### src/rtl/argmax_sequencer_if.sv
// Score stream and result handshake between the classifier datapath and
// the argmax sequencer.
interface argmax_sequencer_if #(
  parameter int DATA_W = 26,
  parameter int IDX_W  = 4
);
  logic              s_valid;
  logic              s_ready;
  logic [DATA_W-1:0] s_data;
  logic              s_last;
  logic              r_valid;
  logic              r_ready;
  logic [IDX_W-1:0]  r_class;
  logic [DATA_W-1:0] r_score;
  logic              r_err;

  modport master (
    output s_valid, s_data, s_last, r_ready,
    input  s_ready, r_valid, r_class, r_score, r_err
  );

  modport slave (
    input  s_valid, s_data, s_last, r_ready,
    output s_ready, r_valid, r_class, r_score, r_err
  );
endinterface

### src/rtl/argmax_sequencer.sv
// Sequenced argmax over one frame of signed class scores using a single
// comparator, with a held result handshake and framing-error reporting.
module argmax_sequencer #(
  parameter int DATA_W      = 26,
  parameter int NUM_CLASSES = 10,
  parameter int IDX_W       = 4
) (
  input  logic               clk,
  input  logic               rst_n,
  input  logic               start,
  input  logic               abort,
  output logic               busy,
  argmax_sequencer_if.slave  bus
);

  typedef enum logic [1:0] {IDLE, COLLECT, DONE} state_t;

  localparam logic [IDX_W-1:0] LAST_IDX = IDX_W'(NUM_CLASSES - 1);

  state_t                    state;
  state_t                    state_next;
  logic [IDX_W-1:0]          cnt;
  logic signed [DATA_W-1:0]  max_score;
  logic [IDX_W-1:0]          max_idx;
  logic [IDX_W-1:0]          r_class_q;
  logic [DATA_W-1:0]         r_score_q;
  logic                      r_err_q;

  logic                      beat_acc;
  logic                      is_last_cnt;
  logic                      frame_end;
  logic                      take;
  logic signed [DATA_W-1:0]  cand_score;
  logic [IDX_W-1:0]          cand_idx;

  assign bus.s_ready = (state == COLLECT);
  assign bus.r_valid = (state == DONE);
  assign bus.r_class = r_class_q;
  assign bus.r_score = r_score_q;
  assign bus.r_err   = r_err_q;

  // Beat 0 seeds the running max; later beats win only on a strictly
  // greater score, so ties keep the lower class index.
  assign beat_acc    = bus.s_valid && (state == COLLECT);
  assign is_last_cnt = (cnt == LAST_IDX);
  assign frame_end   = beat_acc && (is_last_cnt || bus.s_last);
  assign take        = (cnt == '0) || ($signed(bus.s_data) > max_score);
  assign cand_score  = take ? $signed(bus.s_data) : max_score;
  assign cand_idx    = take ? cnt : max_idx;

  always_comb begin
    state_next = state;
    case (state)
      IDLE:    if (start) state_next = COLLECT;
      COLLECT: if (frame_end) state_next = DONE;
      DONE:    if (bus.r_ready) state_next = IDLE;
      default: state_next = IDLE;
    endcase
    if (abort) state_next = IDLE;
  end

  // The result registers are loaded with the candidate of the final beat so
  // they present the completed frame one cycle after it is accepted and keep
  // the previous result visible while the next frame is being collected.
  always_ff @(posedge clk or negedge rst_n) begin
    if (!rst_n) begin
      state     <= IDLE;
      busy      <= 1'b0;
      cnt       <= '0;
      max_score <= '0;
      max_idx   <= '0;
      r_class_q <= '1;
      r_score_q <= '0;
      r_err_q   <= 1'b0;
    end else begin
      state <= state_next;
      busy  <= (state_next != IDLE);
      if (!abort) begin
        if (state == IDLE && start) begin
          cnt     <= '0;
          r_err_q <= 1'b0;
        end else if (beat_acc) begin
          cnt       <= cnt + 1'b1;
          max_score <= cand_score;
          max_idx   <= cand_idx;
          if (frame_end) begin
            r_class_q <= cand_idx;
            r_score_q <= cand_score;
            r_err_q   <= !(is_last_cnt && bus.s_last);
          end
        end
      end
    end
  end

endmodule

### src/flat_wrapper.sv
// flat-port wrapper written by rule: the top's interface ports become plain ports
module argmax_sequencer_flat 
#(
  parameter int DATA_W      = 26,
  parameter int NUM_CLASSES = 10,
  parameter int IDX_W       = 4
)
  (clk, rst_n, start, abort, busy, bus_s_valid, bus_s_data, bus_s_last, bus_r_ready, bus_s_ready, bus_r_valid, bus_r_class, bus_r_score, bus_r_err);
  argmax_sequencer_if #(.DATA_W(DATA_W), .IDX_W(IDX_W)) bus_i ();
  input  logic clk;
  input  logic rst_n;
  input  logic start;
  input  logic abort;
  output logic busy;
  input wire logic [$bits(bus_i.s_valid)-1:0] bus_s_valid;
  input wire logic [$bits(bus_i.s_data)-1:0] bus_s_data;
  input wire logic [$bits(bus_i.s_last)-1:0] bus_s_last;
  input wire logic [$bits(bus_i.r_ready)-1:0] bus_r_ready;
  output wire logic [$bits(bus_i.s_ready)-1:0] bus_s_ready;
  output wire logic [$bits(bus_i.r_valid)-1:0] bus_r_valid;
  output wire logic [$bits(bus_i.r_class)-1:0] bus_r_class;
  output wire logic [$bits(bus_i.r_score)-1:0] bus_r_score;
  output wire logic [$bits(bus_i.r_err)-1:0] bus_r_err;
  assign bus_i.s_valid = bus_s_valid;
  assign bus_i.s_data = bus_s_data;
  assign bus_i.s_last = bus_s_last;
  assign bus_i.r_ready = bus_r_ready;
  assign bus_s_ready = bus_i.s_ready;
  assign bus_r_valid = bus_i.r_valid;
  assign bus_r_class = bus_i.r_class;
  assign bus_r_score = bus_i.r_score;
  assign bus_r_err = bus_i.r_err;
  argmax_sequencer #(.DATA_W(DATA_W), .NUM_CLASSES(NUM_CLASSES), .IDX_W(IDX_W)) u_core (.clk(clk), .rst_n(rst_n), .start(start), .abort(abort), .busy(busy), .bus(bus_i));
endmodule
### config.mk
export PLATFORM = asap7
export DESIGN_NAME = argmax_sequencer_flat
export DESIGN_NICKNAME = d
export VERILOG_FILES = /design/src/rtl/argmax_sequencer_if.sv /design/src/rtl/argmax_sequencer.sv /design/src/flat_wrapper.sv
export SDC_FILE = /design/constraint.sdc
export NUM_CORES = 1
export LEC_CHECK = 0
export ABC_AREA = 1
export BUFFER_PORTS_ARGS = -buffer_cell BUFx2_ASAP7_75t_R
export CELL_PAD_IN_SITES_DETAIL_PLACEMENT = 1
export CELL_PAD_IN_SITES_GLOBAL_PLACEMENT = 1
export CORE_MARGIN = 0.75
export CORE_UTILIZATION = 29
export CORNER = BC
export CTS_CLUSTER_SIZE = 30
export DETAILED_ROUTE_END_ITERATION = 8
export GPL_TIMING_DRIVEN = 1
export PLACE_DENSITY = 0.58
export SLEW_MARGIN = 0
export SYNTH_ARGS = -nofsm -noshare
export SYNTH_HDL_FRONTEND = slang
export SYNTH_SLANG_ARGS = --single-unit
### constraint.sdc
# times in ps, capacitances in fF
create_clock -name clk -period 341 [get_ports clk]
set_clock_uncertainty 10 [all_clocks]
set_input_delay 102.3 -clock clk [delete_from_list [all_inputs] [get_ports clk]]
set_output_delay 102.3 -clock clk [all_outputs]
set_load 3 [all_outputs]
==> flow_summary.yaml, run 1 <==
status:
  status: "completed"
routing:
  avgRoutedWirePerCell_um: 2.02
  avgViaCountPerCell: 6.03
  detail_route.first_pass.iterations: 4
  drt_wl_total_um: 1750
  ant_nets: 0
  drt-initial-drc-count: 78
  wl_m2_um: 730
  dr_wl_m3_um: 892
  route.detailed.drc: 0
  routed-via-count: 5214
  wl_m4_um: 80
final_layout:
  fin_util_pct: 33.1
  drive_above_1_share_pct: 34.0
  syn2layout_area_growth_pct: 12.5
  antennaDiodeCount: 0
  fillers: 1646
  finalNonFillerCells: 864
  final_nets: 766
synth:
  seq_area_frac_synth_pct: 29.9
  synth.top_cell.area_share_pct: 29.9
  syn_avg_cell_area_um2: 0.141
  ys_ff_latch: 68
  async_flop_share_pct: 100
  ys_warn_count: 1
  netlist_instances: 609
  synth_ff_type: "DFFASRHQNx1"
  synth.most_common_cell: "INVx1"
  synth_area_leader_cell: "DFFASRHQNx1"
  synth_area_leaders: "DFFASRHQNx1 (30%), AOI21x1 (10%), NAND3x2 (9.8%), OAI21x1 (7.2%), NOR2x1 (7.0%)"
  synth_cell_types: 31
  synth_common_cells: "INVx1 (89), AOI21x1 (76), NOR2x1 (69), DFFASRHQNx1 (68), OAI21x1 (53)"
  syn-cell-area_um2: 86.2
sta:
  fin_setup_tns_ps: 0
  whs_ps: 37.7
  fmax_ghz: 3.44
  hold_viol_final: 0
  tightest_slew_ps: 155
  drv_slew: 0
  relSlewSlack_pct: 51.7
  setup_viol: 0
  fin_crit_ps: 291
  rsz0062_at_grt: "no"
  fin_crit_sh_pct: 85.4
floorplanning:
  coreArea_um2: 293
  chipHeight_um: 18.7
  io_pins: 67
  dieArea_um2: 351
  fp.dieW_um: 18.7
  start_util_pct: 29.4
  rows: 63
place:
  dpl.hpwl_um: 1310
  gp_congestion: 0.528
  dp_cells: 848
  io_buffers: 66
clock_network:
  postCtsSetupRepairBufs: 0
  root_buffer: "BUFx4"
  hold_buffers: 0
  cts_tree: "built"
  clkLatencyLatePin_ps: 48
  clk_pin_slew_worst_paths_ps: 18
  numCtsBuffers: 9
  cts_max_path_buffers: 2
  cts_resized: 0
  cts.sinks: 68
  htreeDepth: 3
setup_path:
  crit_path_end_kind: "flip-flop"
  worstPathArrival_ps: 314
  crit_fanout: 9
  rrSetupSlack_ps: 50
  start_kind: "flip-flop"
  cp.required_ps: 364
  path_class: "reg2reg"
power_and_ir_drop:
  p_int_mw: 1.28
  power.total_mw: 2.56
  ir_worst_vdd_mv: 7.60
  p_per_area_mw_per_mm2: 26400
  seqPwrFrac_pct: 28.1
  p_sw_mw: 1.28
  combPwrFrac_pct: 62.7
  pwr-share-clk_pct: 9.2
  power_leakage_nw: 54.2
  swShare_pct: 50.0
job:
  max_cap_viol_count: 0
grt:
  grt_max_degree: 36
  first_global_vias: 5368
  grt_overflow: 0
  grt_usage_pct: 6.42
  grt_pass1_wl_um: 2790
min_path:
  worstHoldPathType: "reg2reg"
cells by family after synthesis:
logic type / Yosys count / share of synthesized area (%)
XOR/XNOR: 45 / 8.41
AO/OA/AOI/OAI: 138 / 18.5
flip-flops: 68 / 29.9
buffers and inverters: 129 / 9.92
other: 1 / 0.0508
AND/OR/NAND/NOR: 228 / 33.2
per-stage QoR:
step	worst slack, ps	cell area [µm²]
6_report	49.9	97.0
4_1_cts	50.8	97.0
3_3_place_gp	10.3	95.1
2_1_floorplan	42.9	89.1
5_1_grt	39.9	97.0
3_5_place_dp	8.81	95.1
layout make-up:
cell class / count / area [µm²] / area share (%)
multi-input combinational: 411 / 51.8 / 53.4
sequential: 68 / 25.8 / 26.6
timing repair buffer: 84 / 6.91 / 7.13
inverter: 91 / 4.02 / 4.15
tap: 126 / 3.67 / 3.79
tie: 68 / 2.97 / 3.07
clock buffer: 12 / 1.44 / 1.49
clock inverter: 4 / 0.365 / 0.376
power groups by stage:
stage	logic [mW]	clock network [mW]	registers [mW]
final	1.60	0.236	0.719
after global routing	1.68	0.251	0.733
after CTS	1.62	0.241	0.722
after detailed placement	1.62	0	0.731
after global placement	1.60	0	0.726
after floorplan	1.55	0	0.657
sequential cells by signal, indices dropped and copies added, names as in the netlist:
signal and count:
u_core.cnt 4, u_core.bus.r_err 1, u_core.bus.r_score 26, u_core.busy 1, u_core.max_score 26, u_core.bus.r_class 4
u_core.max_idx 4, u_core.state 2
path summary, 6_finish.rpt:
kind,from,to,depth (start not counted)
hold reg to reg,u_core.bus.r_score[11]$_DFFE_PN0P_,u_core.bus.r_score[11]$_DFFE_PN0P_,3
min in group asynchronous,rst_n,u_core.max_score[9]$_DFFE_PN0P_,1
hold / removal,u_core.bus.r_score[11]$_DFFE_PN0P_,u_core.bus.r_score[11]$_DFFE_PN0P_,3
max in group asynchronous,rst_n,u_core.max_score[12]$_DFFE_PN0P_,2
setup reg to reg,u_core.max_score[16]$_DFFE_PN0P_,u_core.max_score[19]$_DFFE_PN0P_,12
setup / recovery,u_core.max_score[16]$_DFFE_PN0P_,u_core.max_score[19]$_DFFE_PN0P_,12
metal layers:
metal  GRT usage (%)  share of wire [%]  up-vias
M2              14.4                 42     2981
M7                 0                  0        -
M4              1.62                4.6       38
M6                 0                  0        0
M5              1.53                2.6        0
M1                 -                  -     2040
M3              13.6                 51      155
worst max-delay path, cell delays in order (launching register included):
cell and delay (ps):
DFFASRHQNx1 68, XNOR2x1 28, NOR2x2 16, NAND2x2 17
NOR2x2 9, NAND3x1 13, NOR3x1 16, INVx2 9
OAI21x1 16, BUFx6f 27, NAND3x2 17, NAND2x2 10
AOI21x1 9
cell usage in the layout (no fill, tap or decap):
master / count
NOR2x1: 69
OAI21x1: 53
OR4x1: 1
NOR2x2: 5
OR2x2: 1
AND4x1: 1
INVx5: 1
TIEHIx1: 68
AO32x1: 2
INVx2: 3
INVx4: 3
BUFx8: 3
AOI21x1: 76
AND2x2: 33
NAND2x2: 34
AND3x1: 6
NAND2x1: 43
BUFx3: 9
OA21x2: 3
XOR2x2: 21
NAND3x1: 1
NAND3x2: 29
BUFx4: 9
AO21x1: 4
BUFx2: 66
BUFx6f: 9
DFFASRHQNx1: 68
NOR3x1: 5
XNOR2x2: 22
INVx1: 88
XNOR2x1: 2
(Power assumes the default switching activity.)
==> run 2, diff against run 1 <==
--- a/config.mk
+++ b/config.mk
@@ -15,7 +15,8 @@
 export CTS_CLUSTER_SIZE = 30
 export DETAILED_ROUTE_END_ITERATION = 8
 export GPL_TIMING_DRIVEN = 1
-export PLACE_DENSITY = 0.58
+export PLACE_DENSITY = 0.65
+export RECOVER_POWER = 50
 export SLEW_MARGIN = 0
 export SYNTH_ARGS = -nofsm -noshare
 export SYNTH_HDL_FRONTEND = slang
==> run 2 against run 1 <==
- clock power down 8%
- via count about the same
- sequential share of layout area shrank 0.17 points
- sequential power is essentially flat
- non-clock buffer count is 7 higher
- critical path depth stayed put
- critical endpoint is now u_core.max_score[20]$_DFFE_PN0P_
- largest cell class unchanged
- largest power group unchanged
==> flow_summary.yaml, run 2 (synthesis gave the netlist of run 1 again) <==
status:
  status: "completed"
place:
  io_buffers: 66
  placed_area_um2: 95.7
  dpl.hpwl_um: 1240
  dp_cells: 855
  gp_congestion: 0.518
routing:
  dr_wl_m3_um: 776
  avgRoutedWirePerCell_um: 1.84
  avgViaCountPerCell: 5.98
  ant_nets: 0
  drt-initial-drc-count: 78
  route.detailed.drc: 0
  routed-via-count: 5211
  wl_m2_um: 699
  drt_wl_total_um: 1610
  detail_route.first_pass.iterations: 4
  wl_m4_um: 80
final_layout:
  drive_above_1_share_pct: 34.6
  layout_commonest_cell: "INVx1"
  finalNonFillerCells: 871
  final_area_um2: 97.6
  syn2layout_area_growth_pct: 13.3
  antennaDiodeCount: 0
  fin_util_pct: 33.3
  most-common-layout-cells: "INVx1 (88), AOI21x1 (76), BUFx2 (72)"
  final_nets: 773
power_and_ir_drop:
  seqPwrFrac_pct: 28.4
  p_sw_mw: 1.28
  power_leakage_nw: 54.3
  pwr-share-clk_pct: 8.6
  combPwrFrac_pct: 62.9
  swShare_pct: 50.7
  ir_worst_vdd_mv: 5.50
  p_per_area_mw_per_mm2: 25900
  p_int_mw: 1.25
clock_network:
  cts_max_path_buffers: 2
  root_buffer: "BUFx4"
  hold_buffers: 0
  postCtsSetupRepairBufs: 0
  clkLatencyLatePin_ps: 50
  cts_tree: "built"
  clk_pin_slew_worst_paths_ps: 20
  htreeDepth: 3
  numCtsBuffers: 9
  cts.sinks: 68
  cts_resized: 0
grt:
  grt_usage_pct: 6.00
  first_global_vias: 5102
  grt_pass1_wl_um: 2620
  grt_max_degree: 31
  grt_overflow: 0
setup_path:
  path_buf_inv: 2
  rrSetupSlack_ps: 52
  start_kind: "flip-flop"
  crit_path_end_kind: "flip-flop"
  max_stage_delay_ps: 68
  worstPathArrival_ps: 314
  r2r_end: "u_core.max_score[20]$_DFFE_PN0P_"
  path_class: "reg2reg"
  r2r-start: "u_core.max_score[16]$_DFFE_PN0P_"
  cp.required_ps: 366
  crit_family: "simple AND/OR/NAND/NOR gates"
  crit_chain: "XNOR2x1 -> NOR2x2 -> NAND2x2 -> NOR2x2 -> NAND3x1 -> NOR3x1 -> INVx2 -> OAI21x1 -> BUFx6f -> NAND3x2 -> NAND2x2 -> AOI21x1"
  reg2reg_depth: 12
  cp_slowest_cell: "DFFASRHQNx1"
  crit_fanout: 10
min_path:
  hold_path_end: "u_core.bus.r_score[11]$_DFFE_PN0P_"
  hold_start: "u_core.bus.r_score[11]$_DFFE_PN0P_"
  holdPathStages: 3
  worstHoldPathType: "reg2reg"
sta:
  fin_crit_ps: 289
  relSlewSlack_pct: 65.0
  fmax_ghz: 3.46
  setup_viol: 0
  fin_setup_tns_ps: 0
  fin_crit_sh_pct: 84.8
  drv_slew: 0
  tightest_slew_ps: 112
  whs_ps: 37.6
  rsz0062_at_grt: "no"
  hold_viol_final: 0
floorplanning:
  fp.dieW_um: 18.7
  coreArea_um2: 293
  rows: 63
  start_util_pct: 29.4
  dieArea_um2: 351
  chipHeight_um: 18.7
  io_pins: 67
job:
  max_cap_viol_count: 0
==> run 2: cell types whose count changed in the layout (fill, tap and decap cells not counted) <==
cell	previous run	this run
BUFx8	3	0
INVx5	1	2
CKINVDCx5p33	0	2
BUFx3	9	12
BUFx2	66	72
BUFx6f	9	7
==> run 2: how the worst max path moves through the flow <==
stage                                           from                                to  slack (ps)  depth (start not counted)
floorplan                             bus_s_data[15]   u_core.max_score[2]$_DFFE_PN0P_          43                         12
global placement                      bus_s_data[24]  u_core.max_score[23]$_DFFE_PN0P_          10                         13
detailed placement                    bus_s_data[24]  u_core.max_score[23]$_DFFE_PN0P_          10                         13
CTS                  u_core.max_score[8]$_DFFE_PN0P_  u_core.max_score[21]$_DFFE_PN0P_          54                         12
global route        u_core.max_score[20]$_DFFE_PN0P_  u_core.max_score[18]$_DFFE_PN0P_          41                         12
finish              u_core.max_score[16]$_DFFE_PN0P_  u_core.max_score[20]$_DFFE_PN0P_          52                         12
==> run 2: through the flow <==
step | total power, mW | setup slack (ps)
floorplan | 2.21 | 42.9
finish | 2.53 | 51.7
global placement | 2.33 | 10.2
detailed placement | 2.34 | 9.70
CTS | 2.56 | 53.6
global route | 2.64 | 40.5
==> run 2: worst min-delay path: stages, from the launching register on <==
cell and delay [ps]:
DFFASRHQNx1 39, INVx1 8, NOR2x1 8, AOI21x1 6
==> run 2: power groups by stage <==
stage	registers (mW)	clock network, mW	logic (mW)
6_report	0.718	0.218	1.59
5_1_grt	0.732	0.234	1.68
4_1_cts	0.720	0.223	1.61
3_5_place_dp	0.729	0	1.61
3_3_place_gp	0.728	0	1.60
2_1_floorplan	0.657	0	1.55
==> run 2: final cells by class <==
class	instances	area, µm²
flip-flops and latches	68	25.8
clock inverters	7	1.11
tie cells	68	2.97
multi-input cells	411	51.8
clock buffers	9	0.919
inverters	91	4.02
fillers	1653	195
well taps	126	3.67
repair buffers	91	7.32
==> run 2: layer usage <==
metal / GRT usage [%] / up-vias / part of all wire, %
M1: - / 2050 / -
M7: 0 / - / 0
M2: 14.1 / 2977 / 44
M5: 1.74 / 0 / 3.1
M4: 1.97 / 46 / 5.0
M3: 11.6 / 138 / 48
M6: 0 / 0 / 0
==> run 3, diff against run 2 <==
--- a/config.mk
+++ b/config.mk
@@ -5,7 +5,7 @@
 export SDC_FILE = /design/constraint.sdc
 export NUM_CORES = 1
 export LEC_CHECK = 0
-export ABC_AREA = 1
+export ABC_AREA = 0
 export BUFFER_PORTS_ARGS = -buffer_cell BUFx2_ASAP7_75t_R
 export CELL_PAD_IN_SITES_DETAIL_PLACEMENT = 1
 export CELL_PAD_IN_SITES_GLOBAL_PLACEMENT = 1
@@ -15,7 +15,7 @@
 export CTS_CLUSTER_SIZE = 30
 export DETAILED_ROUTE_END_ITERATION = 8
 export GPL_TIMING_DRIVEN = 1
-export PLACE_DENSITY = 0.65
+export PLACE_DENSITY = 0.66
 export RECOVER_POWER = 50
 export SLEW_MARGIN = 0
 export SYNTH_ARGS = -nofsm -noshare
==> constraint.sdc (replaced) <==
# times in ps, capacitances in fF
create_clock -name clk -period 270 [get_ports clk]
set_clock_uncertainty 10 [all_clocks]
set_input_delay 81 -clock clk [delete_from_list [all_inputs] [get_ports clk]]
set_output_delay 81 -clock clk [all_outputs]
set_load 3 [all_outputs]
==> run 3 against run 2 <==
- the flow now finishes with violations (setup timing)
- sequential share of layout area up 2.9 points
- critical path type unchanged
- design area down 10%
- count of clock-buffer cells in the layout up 3
- critical endpoint is now u_core.max_score[3]$_DFFE_PN0P_
- combinational power down 22%
==> flow_summary.yaml, run 3 <==
synth:
  synth_common_cells: "DFFASRHQNx1 (68), NAND2x1 (68), INVx1 (41), OA211x2 (34), NOR2x1 (33)"
  seq_area_frac_synth_pct: 38.6
  synth_comb_area_leader: "simple AND/OR/NAND/NOR gates"
  synth-adder-area-share_pct: 0.197
  synth_xor_xnor_area_share_pct: 4.87
  synth_cell_types: 32
  synth_area_leader_cell: "DFFASRHQNx1"
  synth_ff_type: "DFFASRHQNx1"
  synth_area_leaders: "DFFASRHQNx1 (39%), NAND2x1 (8.9%), AOI22x1 (6.3%), OA211x2 (5.9%), OR4x1 (4.6%)"
  synth.top_cell.area_share_pct: 38.6
  synth_compound_area_share_pct: 20.7
  syn_avg_cell_area_um2: 0.138
  async_flop_share_pct: 100
  syn-cell-area_um2: 66.7
  ys_ff_latch: 68
  synth-simple-area-share_pct: 28.0
  netlist_instances: 482
  ys_warn_count: 1
clock_network:
  root_buffer: "BUFx4"
  clkLatencyLatePin_ps: 48
  cts_tree: "built"
  clk_pin_slew_worst_paths_ps: 19
  cts_max_path_buffers: 2
  cts.sinks: 68
  numCtsBuffers: 9
  hold_buffers: 0
  htreeDepth: 3
grt:
  grt_pass1_wl_um: 2900
  grt_usage_pct: 8.24
  first_global_vias: 5378
  grt_overflow: 0
  grt_max_degree: 28
setup_path:
  r2r-start: "u_core.max_score[9]$_DFFE_PN0P_"
  worstPathArrival_ps: 316
  path_class: "reg2reg"
  cp.required_ps: 293
  rrSetupSlack_ps: -23
  start_kind: "flip-flop"
  crit_path_end_kind: "flip-flop"
  reg2reg_depth: 8
  r2r_end: "u_core.max_score[3]$_DFFE_PN0P_"
  crit_fanout: 6
routing:
  avgViaCountPerCell: 6.82
  wl_m2_um: 730
  detail_route.first_pass.iterations: 4
  drt-initial-drc-count: 110
  wl_m4_um: 111
  ant_nets: 0
  route.detailed.drc: 0
  routed-via-count: 5487
  drt_wl_total_um: 1860
  dr_wl_m3_um: 964
  avgRoutedWirePerCell_um: 2.31
place:
  dp_cells: 776
  placed_area_um2: 83.3
  dpl.hpwl_um: 1280
  gp_congestion: 0.548
  io_buffers: 66
final_layout:
  final_nets: 724
  most-common-layout-cells: "BUFx3 (77), BUFx2 (70), NAND2x1 (68), DFFASRHQNx1 (68), TIEHIx1 (68)"
  multi_input_area_um2: 36.6
  finalNonFillerCells: 805
  antennaDiodeCount: 0
  layout_commonest_cell: "BUFx3"
  syn2layout_area_growth_pct: 31.6
  seqCellArea_um2: 25.8
  drive_above_1_share_pct: 40.3
  fillers: 1402
  fin_util_pct: 39.1
  final_area_um2: 87.8
floorplanning:
  rows: 55
  fp.dieW_um: 16.7
  start_util_pct: 29.7
  dieArea_um2: 278
  chipHeight_um: 16.7
  coreArea_um2: 225
  io_pins: 67
power_and_ir_drop:
  power_leakage_nw: 51.1
  ir_worst_vdd_mv: 4.84
  p_per_area_mw_per_mm2: 26300
sta:
  fin_ws_ps: -22.8
  setup_viol: 60
  relSlewSlack_pct: 66.9
  fin_crit_ps: 293
  rsz0062_at_grt: "yes"
  hold_viol_final: 0
  fmax_ghz: 3.42
  drv_slew: 0
  fin_crit_sh_pct: 108
  whs_ps: 30.6
  tightest_slew_ps: 106
min_path:
  hold_path_end: "u_core.max_idx[2]$_DFFE_PN0P_"
  holdPathStages: 1
  worstHoldPathType: "reg2reg"
  hold_start: "u_core.max_idx[2]$_DFFE_PN0P_"
status:
  violations: "setup timing"
  status: "finished with violations"
job:
  max_cap_viol_count: 0
==> run 3: cell type report <==
cell class / count / area share, %
Multi-Input combinational cell: 333 / 41.6
Sequential cell: 68 / 29.4
Timing Repair Buffer: 170 / 17.9
Tap cell: 110 / 3.65
Tie cell: 68 / 3.39
Inverter: 41 / 2.04
Clock buffer: 12 / 1.71
Clock inverter: 3 / 0.266
==> run 3: cell families (layout without fill, tap and decap cells) <==
group / Yosys count / after routing
simple gates: 203 / 203
other cells: 1 / 68
fa+ha+maj: 1 / 1
buf+inv: 80 / 226
xor+xnor: 20 / 20
flops: 68 / 68
compound gates: 109 / 109
==> run 3: worst max path at each step <==
stage	start	endpoint	slack, ps	cells after the start
6_report	u_core.max_score[9]$_DFFE_PN0P_	u_core.max_score[3]$_DFFE_PN0P_	-23	8
4_1_cts	u_core.max_score[9]$_DFFE_PN0P_	u_core.max_score[7]$_DFFE_PN0P_	-20	8
3_3_place_gp	bus_s_data[12]	u_core.bus.r_class[1]$_DFFE_PN1P_	-59	11
5_1_grt	u_core.max_score[9]$_DFFE_PN0P_	u_core.bus.r_score[3]$_DFFE_PN0P_	-28	9
3_5_place_dp	bus_s_data[12]	u_core.max_score[10]$_DFFE_PN0P_	-62	10
2_1_floorplan	bus_s_data[9]	u_core.max_score[13]$_DFFE_PN0P_	-47	10
==> run 3: layer usage <==
metal	vias up	part of all wire (%)	track usage, %
M1	2035	-	-
M2	3140	39	18.4
M3	266	52	17.5
M4	46	6.0	1.65
M5	0	2.7	2.33
M6	0	0	0
M7	-	0	0
==> run 3: critical path: stages, from the launching register on <==
cell         delay, ps
DFFASRHQNx1         48
XOR2x2              28
AND5x2              29
AND4x1              28
AOI211x1            23
AND5x2              31
OR4x2               42
BUFx6f              21
AOI22x1             12
==> run 3: timing repair <==
action / CTS / global route
endpoints found under the setup margin: 60 / 60
setup buffers: 6 / 1
pin swaps: 32 / 17
resized for setup: 25 / 3
gates cloned: 7 / 1
==> run 3: where the power goes <==
part | total (mW) | leakage (nW) | switching (mW) | internal, mW
Clock | 0.291 | 1.38 | 0.148 | 0.143
Sequential | 0.779 | 8.31 | 0.152 | 0.627
Combinational | 1.24 | 41.4 | 0.601 | 0.640
==> run 3: through the flow <==
stage	setup TNS (ps)	setup WS (ps)	power, mW
global route	-1480	-27.8	2.39
global placement	-3412	-58.6	1.93
floorplan	-2248	-47.5	1.59
CTS	-988	-20.1	2.32
finish	-1160	-22.8	2.31
detailed placement	-3563	-62.5	1.95
